[config.mk]
export PLATFORM = asap7
export DESIGN_NAME = ps2_host_transmitter
export DESIGN_NICKNAME = d
export VERILOG_FILES = /design/src/rtl/ps2_host_transmitter_pkg.sv /design/src/rtl/ps2_sync_edge.sv /design/src/rtl/ps2_host_transmitter.sv
export SDC_FILE = /design/constraint.sdc
export NUM_CORES = 1
export LEC_CHECK = 0
export ABC_CLOCK_PERIOD_IN_PS = 260
export BUFFER_PORTS_ARGS = -buffer_cell BUFx2_ASAP7_75t_R
export CORE_MARGIN = 0.75
export CORE_UTILIZATION = 63
export CORNER = BC
export CTS_BUF_LIST = BUFx8_ASAP7_75t_R
export CTS_CLUSTER_DIAMETER = 8
export DETAILED_ROUTE_END_ITERATION = 6
export GPL_ROUTABILITY_DRIVEN = 0
export PLACE_DENSITY = 0.84
export SYNTH_ARGS = -nofsm -noshare
export SYNTH_HDL_FRONTEND = slang
export SYNTH_SLANG_ARGS = --single-unit
[constraint.sdc]
# times in ps, capacitances in fF
create_clock -name clk -period 260 [get_ports clk]
set_input_delay 13 -clock clk [delete_from_list [all_inputs] [get_ports clk]]
set_output_delay 13 -clock clk [all_outputs]
set_load 3 [all_outputs]
[src/rtl/ps2_host_transmitter_pkg.sv]
// Shared PS/2 definitions: FSM state encodings, frame geometry, common
// keyboard command bytes and the host-to-device frame payload layout.
package ps2_host_transmitter_pkg;

    // Transmitter FSM encodings
    localparam logic [2:0] ST_IDLE      = 3'd0;
    localparam logic [2:0] ST_INHIBIT   = 3'd1;
    localparam logic [2:0] ST_RTS       = 3'd2;
    localparam logic [2:0] ST_SEND      = 3'd3;
    localparam logic [2:0] ST_ACK       = 3'd4;
    localparam logic [2:0] ST_WAIT_IDLE = 3'd5;

    // Start + 8 data + parity + stop
    localparam int unsigned PS2_FRAME_BITS = 11;
    // Bits shifted out on device clock edges after the start bit
    localparam int unsigned PS2_SHIFT_BITS = 10;

    // Common host commands
    localparam logic [7:0] PS2_CMD_RESET   = 8'hFF;
    localparam logic [7:0] PS2_CMD_SET_LED = 8'hED;
    localparam logic [7:0] PS2_CMD_ENABLE  = 8'hF4;

    // Bits following the start bit, LSB is sent first
    typedef struct packed {
        logic       stop;
        logic       parity;
        logic [7:0] data;
    } ps2_tx_frame_t;

    // Build the shifted part of a frame with odd parity
    function automatic ps2_tx_frame_t ps2_build_frame(input logic [7:0] data);
        ps2_tx_frame_t f;
        f.stop   = 1'b1;
        f.parity = ~^data;
        f.data   = data;
        return f;
    endfunction

endpackage

[src/rtl/ps2_sync_edge.sv]
// 2-FF synchronizer for a raw PS/2 line with a falling-edge strobe.
// Ports:
//   clk, rst   system clock, synchronous active-high reset
//   line_i     raw asynchronous line level
//   level_o    synchronized level (registered)
//   fall_c     combinational strobe: synchronized 1->0 transition
module ps2_sync_edge (
    input  logic clk,
    input  logic rst,
    input  logic line_i,
    output logic level_o,
    output logic fall_c
);

    logic meta_q;
    logic sync_q;
    logic prev_q;

    // Reset to the idle (pulled-up) level so release never looks like an edge
    always_ff @(posedge clk) begin
        if (rst) begin
            meta_q <= 1'b1;
            sync_q <= 1'b1;
            prev_q <= 1'b1;
        end else begin
            meta_q <= line_i;
            sync_q <= meta_q;
            prev_q <= sync_q;
        end
    end

    assign level_o = sync_q;
    assign fall_c  = prev_q & ~sync_q;

endmodule

[src/rtl/ps2_host_transmitter.sv]
// Host-to-device PS/2 transmitter: inhibits the clock, issues request-to-send,
// shifts a command byte out on device clock falling edges and checks the
// device acknowledge, with a watchdog from clock release to line idle.
// Ports:
//   clk, rst                  system clock, synchronous active-high reset
//   tx_data, tx_strb          command byte and single-cycle send request
//   tx_busy                   transfer in progress
//   tx_done, tx_error         one-cycle completion / failure pulses
//   ps2_clk_in, ps2_data_in   raw open-drain line levels
//   ps2_clk_oe, ps2_data_oe   1 pulls the corresponding line low
module ps2_host_transmitter
    import ps2_host_transmitter_pkg::*;
#(
    parameter int unsigned CLK_FREQ_HZ    = 50_000_000,
    parameter int unsigned INHIBIT_CYCLES = 5000,
    parameter int unsigned RTS_CYCLES     = 100,
    parameter int unsigned TIMEOUT_CYCLES = 750_000
) (
    input  logic       clk,
    input  logic       rst,
    input  logic [7:0] tx_data,
    input  logic       tx_strb,
    output logic       tx_busy,
    output logic       tx_done,
    output logic       tx_error,
    input  logic       ps2_clk_in,
    input  logic       ps2_data_in,
    output logic       ps2_clk_oe,
    output logic       ps2_data_oe
);

    localparam int unsigned DLY_MAX = (INHIBIT_CYCLES > RTS_CYCLES) ? INHIBIT_CYCLES : RTS_CYCLES;
    localparam int unsigned DLY_W   = $clog2(DLY_MAX) + 1;
    localparam int unsigned WDOG_W  = $clog2(TIMEOUT_CYCLES) + 1;
    localparam int unsigned BIT_W   = $clog2(PS2_FRAME_BITS) + 1;

    // The frequency only documents how the cycle counts map to real time
    logic unused_clk_freq;
    assign unused_clk_freq = ^32'(CLK_FREQ_HZ);

    logic                      clk_level;
    logic                      clk_fall;
    logic                      data_level;
    logic                      data_fall_unused;

    logic [2:0]                state_q,   state_d;
    logic [DLY_W-1:0]          dly_q,     dly_d;
    logic [WDOG_W-1:0]         wdog_q,    wdog_d;
    logic [BIT_W-1:0]          bit_cnt_q, bit_cnt_d;
    logic [PS2_SHIFT_BITS-1:0] shift_q,   shift_d;
    logic                      clk_oe_q,  clk_oe_d;
    logic                      data_oe_q, data_oe_d;
    logic                      busy_q,    busy_d;
    logic                      done_q,    done_d;
    logic                      error_q,   error_d;

    logic                      wdog_active;
    logic                      wdog_expired;

    ps2_sync_edge u_sync_clk (
        .clk     (clk),
        .rst     (rst),
        .line_i  (ps2_clk_in),
        .level_o (clk_level),
        .fall_c  (clk_fall)
    );

    ps2_sync_edge u_sync_data (
        .clk     (clk),
        .rst     (rst),
        .line_i  (ps2_data_in),
        .level_o (data_level),
        .fall_c  (data_fall_unused)
    );

    assign wdog_active  = (state_q == ST_SEND) || (state_q == ST_ACK) || (state_q == ST_WAIT_IDLE);
    assign wdog_expired = (wdog_q == WDOG_W'(TIMEOUT_CYCLES - 1));

    // State and output registers
    always_ff @(posedge clk) begin
        if (rst) begin
            state_q   <= ST_IDLE;
            dly_q     <= '0;
            wdog_q    <= '0;
            bit_cnt_q <= '0;
            shift_q   <= '0;
            clk_oe_q  <= 1'b0;
            data_oe_q <= 1'b0;
            busy_q    <= 1'b0;
            done_q    <= 1'b0;
            error_q   <= 1'b0;
        end else begin
            state_q   <= state_d;
            dly_q     <= dly_d;
            wdog_q    <= wdog_d;
            bit_cnt_q <= bit_cnt_d;
            shift_q   <= shift_d;
            clk_oe_q  <= clk_oe_d;
            data_oe_q <= data_oe_d;
            busy_q    <= busy_d;
            done_q    <= done_d;
            error_q   <= error_d;
        end
    end

    // Next-state and next-output logic
    always_comb begin
        state_d   = state_q;
        dly_d     = dly_q;
        wdog_d    = wdog_q;
        bit_cnt_d = bit_cnt_q;
        shift_d   = shift_q;
        clk_oe_d  = clk_oe_q;
        data_oe_d = data_oe_q;
        busy_d    = busy_q;
        done_d    = 1'b0;
        error_d   = 1'b0;

        case (state_q)
            ST_IDLE: begin
                clk_oe_d  = 1'b0;
                data_oe_d = 1'b0;
                busy_d    = 1'b0;
                if (tx_strb) begin
                    shift_d  = ps2_build_frame(tx_data);
                    dly_d    = '0;
                    clk_oe_d = 1'b1;
                    busy_d   = 1'b1;
                    state_d  = ST_INHIBIT;
                end
            end

            ST_INHIBIT: begin
                if (dly_q == DLY_W'(INHIBIT_CYCLES - 1)) begin
                    dly_d     = '0;
                    data_oe_d = 1'b1;
                    state_d   = ST_RTS;
                end else begin
                    dly_d = dly_q + DLY_W'(1);
                end
            end

            // Data held low here is the start bit
            ST_RTS: begin
                if (dly_q == DLY_W'(RTS_CYCLES - 1)) begin
                    dly_d     = '0;
                    clk_oe_d  = 1'b0;
                    bit_cnt_d = '0;
                    wdog_d    = '0;
                    state_d   = ST_SEND;
                end else begin
                    dly_d = dly_q + DLY_W'(1);
                end
            end

            // Each device falling edge presents the next bit; line is open-drain
            ST_SEND: begin
                wdog_d = wdog_q + WDOG_W'(1);
                if (clk_fall) begin
                    bit_cnt_d = bit_cnt_q + BIT_W'(1);
                    data_oe_d = ~shift_q[0];
                    shift_d   = {1'b1, shift_q[PS2_SHIFT_BITS-1:1]};
                    if (bit_cnt_q == BIT_W'(PS2_SHIFT_BITS - 1)) begin
                        state_d = ST_ACK;
                    end
                end
            end

            ST_ACK: begin
                wdog_d = wdog_q + WDOG_W'(1);
                if (clk_fall) begin
                    if (!data_level) begin
                        state_d = ST_WAIT_IDLE;
                    end else begin
                        error_d = 1'b1;
                        busy_d  = 1'b0;
                        state_d = ST_IDLE;
                    end
                end
            end

            ST_WAIT_IDLE: begin
                wdog_d = wdog_q + WDOG_W'(1);
                if (clk_level && data_level) begin
                    done_d  = 1'b1;
                    busy_d  = 1'b0;
                    state_d = ST_IDLE;
                end
            end

            default: begin
                clk_oe_d  = 1'b0;
                data_oe_d = 1'b0;
                busy_d    = 1'b0;
                state_d   = ST_IDLE;
            end
        endcase

        // Watchdog expiry overrides any edge handled above
        if (wdog_active && wdog_expired) begin
            wdog_d    = '0;
            clk_oe_d  = 1'b0;
            data_oe_d = 1'b0;
            busy_d    = 1'b0;
            done_d    = 1'b0;
            error_d   = 1'b1;
            state_d   = ST_IDLE;
        end
    end

    assign ps2_clk_oe  = clk_oe_q;
    assign ps2_data_oe = data_oe_q;
    assign tx_busy     = busy_q;
    assign tx_done     = done_q;
    assign tx_error    = error_q;

endmodule

==> results of run 1 <==
cell families after synthesis:
family | share of synthesized area
flops | 0.389
compound gates | 0.177
simple gates | 0.310
buf+inv | 0.0457
xor+xnor | 0.0782
routing by layer:
layer	wire length (um)	up-vias
M1	-	1283
M2	293	1679
M3	393	129
M4	37	21
M5	15	0
M6	0	0
M7	0	-
area by class of cell:
class,count,share of cell area
sequential,63,0.349
clock inverter,7,0.0114
inverter,24,0.0199
timing repair buffer,33,0.0488
tap,62,0.0343
clock buffer,9,0.0299
multi-input combinational,249,0.507
registers in the layout, indices dropped and copies added, names as in the netlist:
register,cells
dly_q,14
u_sync_data.level_o,1
ps2_data_oe,1
ps2_clk_oe,1
tx_error,1
state_q,3
u_sync_clk.meta_q,1
tx_done,1
shift_q,10
bit_cnt_q,5
u_sync_data.meta_q,1
u_sync_clk.prev_q,1
u_sync_clk.level_o,1
tx_busy,1
wdog_q,21
power groups by stage:
stage | sequential, mW | combinational [mW] | clock (mW)
2_1_floorplan | 0.492 | 0.379 | 0
3_3_place_gp | 0.496 | 0.421 | 0
3_5_place_dp | 0.496 | 0.425 | 0
4_1_cts | 0.485 | 0.429 | 0.333
5_1_grt | 0.488 | 0.449 | 0.343
6_report | 0.486 | 0.432 | 0.331
metrics by stage:
| stage | hold slack (ps) | setup WS [ps] | total power, mW | utilization | cell area, sq um |
|---|---|---|---|---|---|
| after detailed placement | 29.1 | 19.0 | 0.921 | 0.693 | 50.1 |
| after global routing | 2.83 | 16.6 | 1.28 | 0.728 | 52.6 |
| after global placement | 29.1 | 20.9 | 0.917 | 0.693 | 50.1 |
| final | 3.99 | 21.5 | 1.25 | 0.728 | 52.6 |
| after floorplan | 8.26 | 14.9 | 0.870 | - | 47.2 |
| after CTS | 3.55 | 22.8 | 1.25 | 0.728 | 52.6 |
worst min path at each step:
| stage | endpoint | slack [ps] | depth (start not counted) |
|---|---|---|---|
| 5_1_grt | tx_busy | 3 | 4 |
| 4_1_cts | tx_busy | 4 | 4 |
| 6_report | tx_busy | 4 | 4 |
| 3_5_place_dp | u_sync_data.meta_q | 29 | 2 |
| 3_3_place_gp | u_sync_clk.meta_q | 29 | 2 |
| 2_1_floorplan | shift_q[0] | 8 | 1 |
critical path, delay by kind of cell, from the launching register on:
kind	cells	cell delay (ps)
compound gates	1	27
xor+xnor	1	26
flops	1	44
simple gates	4	132
what timing repair did:
item	CTS	global route
setup buffers	0	0
gates resized for setup	0	0
endpoints found under the hold margin	13	0
hold buffers	5	0
placed cells by master (no fill, tap or decap):
cell type / Yosys / layout
AND2x4: 2 / 2
OR3x1: 12 / 12
OR2x2: 12 / 12
AO211x2: 1 / 1
NAND2x1: 40 / 40
OR4x1: 11 / 11
OAI21x1: 11 / 11
NAND3x1: 2 / 2
INVx6: 0 / 1
OA21x2: 10 / 10
INVx3: 0 / 1
AOI21x1: 4 / 4
OA22x2: 1 / 1
OA31x2: 1 / 1
AOI211x1: 9 / 9
BUFx2: 12 / 22
INVx5: 0 / 1
INVx1: 24 / 25
BUFx3: 1 / 11
INVx4: 0 / 3
AO21x1: 20 / 20
AND5x2: 1 / 1
OR5x1: 8 / 8
OAI22x1: 1 / 1
BUFx8: 0 / 9
XNOR2x2: 10 / 10
DFFHQNx1: 63 / 63
OR4x2: 4 / 4
OR5x2: 1 / 1
XOR2x2: 13 / 13
OA211x2: 13 / 13
AND4x1: 3 / 3
NOR2x1: 6 / 6
AND3x1: 31 / 31
AND2x2: 22 / 22
==> qor.csv, run 1 <==
stage,metric,value,unit
global_route,grt_use_m3,0.202,
logic_synthesis,synth_common_cells,"DFFHQNx1, NAND2x1, AND3x1, INVx1, AND2x2",
timing,fin_setup_tns,0,ps
logic_synthesis,synth-seq-cells,63,
cells_and_area,finalNonFillerCells,447,
logic_synthesis,syn_area_per_cell,0.135,sq um
route,wl,739,um
floorplanning,core_area,72.3,sq um
floorplanning,die-height,10.2,um
worst_setup_path,r2r-start,dly_q[6],
worst_setup_path,critPathKind,reg2reg,
worst_setup_path,critPathLaunch,dly_q[6],
timing,post-route-period-util,0.917,
timing,relSlewSlack,0.759,
worst_setup_path,r2r_slack,21,ps
worst_setup_path,cpMaxStageDelayCell,OR5x2,
global_route,busiest_layer,M3,
worst_setup_path,cp_max_fo,8,
floorplanning,die_area,103,sq um
floorplanning,die_x,10.2,um
worst_setup_path,rr_worst_depth,6,
timing,rsz0062_at_grt,false,
place,place_inst,426,
logic_synthesis,synthArstFlopShare,0,
power,p_comb_frac,0.346,
timing,tightest_slew,77.2,ps
cells_and_area,multi_input_area,26.7,sq um
global_route,grt_overflow,0,
logic_synthesis,synthCells,350,
hold_path,worstHoldPathType,in2reg,
route,drc_errors,0,
cells_and_area,regArea,18.4,sq um
route,firstDrtPassIters,4,
power,ir_drop,6590,uV
logic_synthesis,synth_fp_nets,363,
power,p_switching,0.426,mW
logic_synthesis,synth.most_common_cell,DFFHQNx1,
global_route,grtUsageTotal,0.0941,
power,intPower,0.823,mW
place,hpwl,527,um
logic_synthesis,ys_seq_area_frac,0.389,
logic_synthesis,synth_area,47.2,sq um
cells_and_area,fillerInstances,348,
logic_synthesis,synth.area.top_cells,"DFFHQNx1, NAND2x1, AND3x1",
cts,h-tree-depth,3,
power,power_frac_seq,0.389,
timing,max_freq,4190,MHz
global_route,use_m4,0.0230,
cells_and_area,nNetsFinal,393,
cells_and_area,area_delta_synth_final,11.5,%
cts,cts_buffer_depth,2,
timing,slew_violations,0,
floorplanning,ioPinCount,18,
timing,hold_viol_final,0,
worst_setup_path,cp-start-kind,flop,
cts,clock_latency,40,ps
logic_synthesis,yosys.area.top_type_share,0.389,
worst_setup_path,path_cells,OR4x1 > OR5x2 > AO211x2 > OR5x1 > XOR2x2 > AND2x2,
cts,cts_tree,built,
place,portBuffers,17,
hold_path,hold_start,tx_strb,
global_route,grt_pass1_wl,1240,um
run,maxCapViolations,0,
cts,cts_root_buffer,BUFx8,
worst_setup_path,r2r_end,wdog_q[13],
timing,setup_viol,0,
logic_synthesis,synth.distinct_cells,31,
power,clkPwrFrac,0.265,
cts,clk_pin_slew,13,ps
cts,cts_sinks,63,
logic_synthesis,synth_warnings,1,
worst_setup_path,cpPeakStageDelay,48,ps
floorplanning,start_util,0.653,
worst_setup_path,worstPathRequired,292,ps
run_status,outcome,completed,
floorplanning,rows,31,
cells_and_area,drive_gt1_frac,0.361,
power,power.leakage,33.1,nW
power,power.density,23700,nW/um^2
route,routed_via_density,6.96,
route,final_antenna_net_count,0,
worst_setup_path,endpoint,wdog_q[13],
power,switching_share,0.341,
timing,finClkSkew,2.61,ps
cells_and_area,num_antenna_cells,0,
global_route,grt_pass1_vias,2961,
global_route,grt_start_max_net_pins,21,
route,drt_iter0_markers,53,
logic_synthesis,synth_ff_type,DFFHQNx1,
worst_setup_path,cp.arrival,271,ps
worst_setup_path,end_kind,flop,
cts,cts_buffers,9,
route,post_drt_wl_per_cell,1.65,um
route,num_vias,3112,
timing,final.min_clock_period,239,ps
logic_synthesis,synth_top_area_cell,DFFHQNx1,
global_route,use_m2,0.200,
Note: power is estimated with default switching activity, not from simulation.
==> run 2, diff against run 1 <==
--- a/config.mk
+++ b/config.mk
@@ -7,14 +7,14 @@
 export LEC_CHECK = 0
 export ABC_CLOCK_PERIOD_IN_PS = 260
 export BUFFER_PORTS_ARGS = -buffer_cell BUFx2_ASAP7_75t_R
-export CORE_MARGIN = 0.75
+export CORE_MARGIN = 1.5
 export CORE_UTILIZATION = 63
 export CORNER = BC
 export CTS_BUF_LIST = BUFx8_ASAP7_75t_R
 export CTS_CLUSTER_DIAMETER = 8
 export DETAILED_ROUTE_END_ITERATION = 6
 export GPL_ROUTABILITY_DRIVEN = 0
-export PLACE_DENSITY = 0.84
+export PLACE_DENSITY = 0.82
 export SYNTH_ARGS = -nofsm -noshare
 export SYNTH_HDL_FRONTEND = slang
 export SYNTH_SLANG_ARGS = --single-unit
==> run 2 against run 1 <==
Compared with the run above:
- cell count did not move
- fmax barely moved
- combinational power fell by 3%
- sequential cell count did not move
- worst hold slack improved by 0.89 ps
- first-iteration DRC count rose by 64%
- clock power fell by 6%
==> qor.csv, run 2 (synthesis gave the netlist of run 1 again) <==
stage,metric,value,unit,change
floorplanning,rows,31,,unchanged
cts,cts_tree,built,,
power,power.density,23300,nW/um^2,-1.9%
route,final_antenna_net_count,0,,unchanged
run_status,outcome,completed,,
place,hpwl,537,um,+1.9%
route,routed-wl-m4,46,um,+24%
timing,fin_setup_tns,0,ps,unchanged
power,power.leakage,33.0,nW,-0.23%
floorplanning,die_x,11.7,um,+15%
power,clkPwrFrac,0.255,,-0.010
cells_and_area,nNetsFinal,393,,unchanged
worst_setup_path,critPathKind,reg2reg,,
global_route,grt_pass1_wl,1230,um,-0.65%
cts,postCtsResizedCells,0,,unchanged
cells_and_area,final_common_cell,DFFHQNx1,,
cells_and_area,drive_gt1_frac,0.361,,unchanged
cells_and_area,largest_registers,"wdog_q x21, dly_q x14, shift_q x10",,
route,wl,729,um,-1.4%
worst_setup_path,cpPeakStageDelay,47,ps,about the same
floorplanning,die_area,136,sq um,+32%
cts,h-tree-depth,3,,unchanged
timing,post-route-period-util,0.918,,about the same
timing,slew_violations,0,,unchanged
worst_setup_path,cp_max_fo,8,,unchanged
timing,setup_viol,0,,unchanged
hold_path,holdPathStages,4,,unchanged
worst_setup_path,path_cells,OR4x1 > OR5x2 > AO211x2 > OR5x1 > XOR2x2 > AND2x2,,
place,dpl_cell_area,50.1,sq um,unchanged
cts,clock_latency,40,ps,about the same
cts,clk_pin_slew,12,ps,about the same
cells_and_area,num_antenna_cells,0,,unchanged
global_route,grt_pass1_vias,2939,,-0.74%
place,place_inst,426,,unchanged
cells_and_area,fillerInstances,355,,+2.0%
worst_setup_path,cp.depth,6,,unchanged
timing,hold_viol_final,0,,unchanged
cells_and_area,design_area,52.5,sq um,-0.22%
hold_path,worstHoldPathType,in2reg,,
cts,cts_root_buffer,BUFx8,,
cells_and_area,area_delta_synth_final,11.3,%,
floorplanning,core_area,72.3,sq um,unchanged
global_route,grt_start_max_net_pins,21,,unchanged
worst_setup_path,crit_family,simple AND/OR/NAND/NOR gates,,
worst_setup_path,cp.arrival,270,ps,about the same
cells_and_area,mostFrequentLayoutCells,"DFFHQNx1, NAND2x1, AND3x1",,
worst_setup_path,cp-start-kind,flop,,
timing,tightest_slew,78.2,ps,+1.01 ps
cells_and_area,finalNonFillerCells,447,,unchanged
worst_setup_path,rr_worst_depth,6,,unchanged
worst_setup_path,worstPathRequired,291,ps,about the same
place,portBuffers,17,,unchanged
worst_setup_path,cpMaxStageDelayCell,OR5x2,,
route,post_drt_wl_per_cell,1.63,um,-1.4%
cts,cts_setup_buffers,0,,unchanged
timing,max_freq,4190,MHz,about the same
route,num_vias,3083,,-0.93%
worst_setup_path,r2r_slack,21,ps,about the same
power,p_switching,0.406,mW,-4.7%
route,firstDrtPassIters,3,,-1
route,wl_m3,369,um,-6.1%
timing,finClkSkew,2.43,ps,-0.171 ps
cts,cts_sinks,63,,unchanged
cells_and_area,top_register,wdog_q,,
worst_setup_path,crit_buf_inv,0,,unchanged
floorplanning,start_util,0.653,,unchanged
timing,final.min_clock_period,239,ps,+0.0841 ps
route,drt_iter0_markers,87,,+64%
timing,relSlewSlack,0.755,,-0.00317
global_route,grt_overflow,0,,unchanged
cts,cts_buffers,9,,unchanged
run,maxCapViolations,0,,unchanged
global_route,grtUsageTotal,0.0677,,-0.0264
power,switching_share,0.332,,-0.00901
power,power_frac_seq,0.401,,+0.012
cells_and_area,largest_register_ffs,21,,unchanged
floorplanning,die-height,11.7,um,+15%
route,drc_errors,0,,unchanged
cts,cts_buffer_depth,2,,unchanged
floorplanning,ioPinCount,18,,unchanged
timing,rsz0062_at_grt,false,,
route,drt-m2-wl,295,um,+0.68%
power,p_comb_frac,0.344,,-0.002
worst_setup_path,end_kind,flop,,
power,intPower,0.816,mW,-0.81%
route,routed_via_density,6.90,,-0.93%
power,ir_drop,6520,uV,-1.0%
[run 2: cell count changes in the layout (fill, tap and decap cells not counted)]
cell | before | now
INVx3 | 1 | 2
INVx4 | 3 | 2
INVx2 | 0 | 2
INVx6 | 1 | 0
INVx5 | 1 | 0
[run 2: final cells by class]
class | count | area, sq um | share of cell area
Multi-Input combinational cell | 249 | 26.7 | 0.508
Inverter | 24 | 1.05 | 0.0200
Timing Repair Buffer | 33 | 2.57 | 0.0489
Clock buffer | 9 | 1.57 | 0.0300
Clock inverter | 7 | 0.481 | 0.00916
Tap cell | 62 | 1.81 | 0.0344
Sequential cell | 63 | 18.4 | 0.350
[run 2: power by group through the flow]
stage | logic, mW | clock network (mW) | registers [mW]
final | 0.420 | 0.312 | 0.490
after global routing | 0.440 | 0.326 | 0.492
after CTS | 0.422 | 0.315 | 0.490
after detailed placement | 0.418 | 0 | 0.501
after global placement | 0.415 | 0 | 0.501
after floorplan | 0.379 | 0 | 0.492
[run 2: repair_timing]
item,CTS,global route
endpoints found under the hold margin,13,0
endpoints found under the setup margin,0,0
hold buffers,5,0
[run 2: final timing paths]
| path | endpoint | startpoint |
|---|---|---|
| setup / recovery | wdog_q[13] | dly_q[6] |
| hold / removal | tx_busy | tx_strb |
| setup reg to reg | wdog_q[13] | dly_q[6] |
| hold reg to reg | u_sync_clk.level_o | u_sync_clk.meta_q |
[run 2: layer usage]
metal / up-vias / track usage / part of all wire
M7: - / 0 / 0
M6: 0 / 0 / 0
M5: 0 / 0.0200 / 0.025
M4: 17 / 0.0235 / 0.063
M3: 122 / 0.142 / 0.51
M2: 1661 / 0.143 / 0.40
M1: 1283 / - / -
[run 2: stage by stage]
stage / hold WS (ps) / power, mW / util / setup WS (ps)
2_1_floorplan: 8.26 / 0.870 / - / 14.9
3_3_place_gp: 29.1 / 0.916 / 0.693 / 20.9
3_5_place_dp: 29.3 / 0.919 / 0.693 / 19.1
4_1_cts: 4.26 / 1.23 / 0.726 / 22.5
5_1_grt: 6.55 / 1.26 / 0.726 / 16.8
6_report: 4.88 / 1.22 / 0.726 / 21.4
[run 2: worst min-delay path: cells and delay by family]
kind,cells,cell delay (ps)
buffers and inverters,2,24
and+or+nand+nor,1,13
AOI/OAI and AO/OA,1,6
==> run 3, diff against run 2 <==
--- a/config.mk
+++ b/config.mk
@@ -17,4 +17,6 @@
 export PLACE_DENSITY = 0.82
 export SYNTH_ARGS = -nofsm -noshare
 export SYNTH_HDL_FRONTEND = slang
+export SYNTH_HIERARCHICAL = 1
+export SYNTH_MINIMUM_KEEP_SIZE = 0
 export SYNTH_SLANG_ARGS = --single-unit
==> run 3 against run 2 <==
Compared with the run above:
- sequential share of layout area down 0.23 points
- synthesized cell count increased by 2.3%
- first-iteration DRC count decreased by 39%
- largest cell class unchanged
- worst hold slack gained 3.1 ps
- combinational power hardly changed
- non-clock buffer count rose by 2
- core utilization about the same
- critical path depth increased by 1
==> qor.csv, run 3 <==
stage,metric,value,unit,change
run_status,outcome,completed,,
timing,fin_ws,14.6,ps,-6.84 ps
timing,setup_viol,0,,unchanged
worst_setup_path,r2r_end,wdog_q[14],,
power,ir_drop,6360,uV,-2.4%
worst_setup_path,cpMaxStageDelayCell,DFFHQNx1,,
timing,holdWs,8.02,ps,+3.13 ps
floorplanning,die_x,11.7,um,+0.69%
power,p_comb_frac,0.339,,-0.005
logic_synthesis,syn_area_per_cell,0.134,sq um,-0.42%
global_route,grt_overflow,0,,unchanged
route,post_drt_wl_per_cell,1.70,um,+4.2%
timing,hold_viol_final,0,,unchanged
worst_setup_path,critPathKind,reg2reg,,
logic_synthesis,synth_area,48.1,sq um,+1.9%
timing,finClkSkew,2.10,ps,-0.334 ps
cells_and_area,design_area,52.9,sq um,+0.67%
run,maxCapViolations,0,,unchanged
route,drc_errors,0,,unchanged
cells_and_area,finalNonFillerCells,453,,+1.3%
place,hpwl,553,um,+2.9%
hold_path,worstHoldPathType,in2reg,,
worst_setup_path,cp_max_fo,11,,+3
place,dp_slack,17.0,ps,-2.14 ps
global_route,grt_pass1_vias,2938,,-0.034%
cts,cts_root_buffer,BUFx8,,
cts,cts_tree,built,,
worst_setup_path,end_kind,flop,,
power,switching_share,0.323,,-0.00882
timing,final.min_clock_period,245,ps,+6.84 ps
floorplanning,die-height,11.7,um,+0.69%
hold_path,holdPathStages,3,,-1
route,num_vias,3113,,+0.97%
floorplanning,start_util,0.661,,+0.00797
power,power_frac_seq,0.406,,+0.005
cells_and_area,regArea,18.4,sq um,unchanged
worst_setup_path,r2r_slack,15,ps,-7 ps
route,drt_iter0_markers,53,,-39%
hold_path,min_delay_worst_endpoint,bit_cnt_q[1],,
worst_setup_path,rr_worst_depth,7,,+1
cells_and_area,top_register,wdog_q,,
cells_and_area,nNetsFinal,399,,+1.5%
cts,clock_latency,40,ps,about the same
floorplanning,die_area,138,sq um,+1.4%
cells_and_area,area_delta_synth_final,9.98,%,
cells_and_area,mostFrequentLayoutCells,"DFFHQNx1, NAND2x1, AND3x1",,
route,routed-wl-m4,64,um,+39%
worst_setup_path,path_cells,BUFx3 > INVx2 > AND3x1 > OA211x2 > NOR3x1 > BUFx6f > AND2x2,,
route,firstDrtPassIters,3,,unchanged
place,portBuffers,17,,unchanged
power,power.leakage,34.7,nW,+5.0%
worst_setup_path,cpPeakStageDelay,52,ps,+5 ps
global_route,grt_start_max_net_pins,20,,-4.8%
global_route,grtUsageTotal,0.0714,,+0.00370
cells_and_area,postLayoutCoreUtil,0.727,,about the same
power,p_switching,0.403,mW,-0.81%
route,routed_via_density,6.87,,-0.36%
hold_path,hold_start,rst,,
route,final_antenna_net_count,0,,unchanged
timing,relSlewSlack,0.815,,+0.0592
floorplanning,core_area,72.8,sq um,+0.63%
cells_and_area,final_common_cell,DFFHQNx1,,
worst_setup_path,worstPathRequired,295,ps,+4 ps
logic_synthesis,synth_fp_nets,371,,+2.2%
power,power.density,23500,nW/um^2,+1.2%
cells_and_area,largest_register_ffs,21,,unchanged
power,intPower,0.842,mW,+3.2%
timing,rsz0062_at_grt,false,,
route,drt-m2-wl,314,um,+6.4%
worst_setup_path,r2r-start,state_q[1],,
cts,h-tree-depth,3,,unchanged
worst_setup_path,cp-start-kind,flop,,
place,dpl_cell_area,50.4,sq um,+0.64%
cts,cts_sinks,63,,unchanged
cells_and_area,fillerInstances,351,,-1.1%
worst_setup_path,cp.arrival,281,ps,+11 ps
cells_and_area,largest_registers,"wdog_q x21, dly_q x14, shift_q x10",,
route,wl_m3,374,um,+1.4%
power,finalPower,1.24,mW,+1.9%
cells_and_area,num_antenna_cells,0,,unchanged
global_route,grt_pass1_wl,1300,um,+5.1%
timing,fin_setup_tns,0,ps,unchanged
cts,clk_pin_slew,11,ps,about the same
timing,max_freq,4070,MHz,-2.8%
power,clkPwrFrac,0.255,,about the same
floorplanning,ioPinCount,18,,unchanged
cells_and_area,drive_gt1_frac,0.386,,+0.0252
timing,post-route-period-util,0.944,,+0.0263
place,place_inst,432,,+1.4%
cts,cts_buffer_depth,2,,unchanged
route,wl,770,um,+5.6%
timing,slew_violations,0,,unchanged
logic_synthesis,synth_warnings,34,,+33
cts,cts_buffers,9,,unchanged
timing,tightest_slew,59.3,ps,-18.9 ps
floorplanning,rows,31,,unchanged
logic_synthesis,synthCells,358,,+2.3%
cells_and_area,multi_input_area,26.6,sq um,-0.44%
-- run 3: area by class of cell --
type / instances / area share
multi-input cells: 252 / 0.502
flip-flops and latches: 63 / 0.347
repair buffers: 35 / 0.0530
well taps: 62 / 0.0342
clock buffers: 10 / 0.0331
inverters: 25 / 0.0237
clock inverters: 6 / 0.00634
-- run 3: worst max-delay path, delay by kind of cell, from the launching register on --
kind / cells / cell delay [ps]
flip-flops: 1 / 52
AND/OR/NAND/NOR: 3 / 86
buffers and inverters: 3 / 64
AO/OA/AOI/OAI: 1 / 35
-- run 3: repair_timing --
item / CTS / global route
endpoints found under the hold margin: 6 / 0
gates resized for setup: 0 / 0
hold buffers: 5 / 0
setup buffers: 0 / 0
-- run 3: power groups by stage --
stage | Combinational (mW) | Sequential [mW] | Clock [mW]
2_1_floorplan | 0.386 | 0.507 | 0
3_3_place_gp | 0.414 | 0.516 | 0
3_5_place_dp | 0.417 | 0.517 | 0
4_1_cts | 0.420 | 0.506 | 0.319
5_1_grt | 0.439 | 0.508 | 0.331
6_report | 0.422 | 0.506 | 0.318
-- run 3: how the worst max path moves through the flow --
stage / to / depth (start not counted) / slack [ps] / startpoint
floorplan: dly_q[13] / 8 / 18 / state_q[2]
detailed placement: wdog_q[7] / 6 / 17 / state_q[1]
global placement: wdog_q[7] / 6 / 20 / state_q[1]
global route: wdog_q[14] / 7 / 8 / state_q[1]
CTS: wdog_q[14] / 7 / 18 / state_q[1]
finish: wdog_q[14] / 7 / 15 / state_q[1]
-- run 3: layer usage --
layer | part of all wire | vias to the layer above | GRT usage
M1 | - | 1291 | -
M2 | 0.41 | 1685 | 0.166
M3 | 0.49 | 118 | 0.136
M4 | 0.083 | 19 | 0.0245
M5 | 0.022 | 0 | 0.0223
M6 | 0 | 0 | 0
M7 | 0 | - | 0
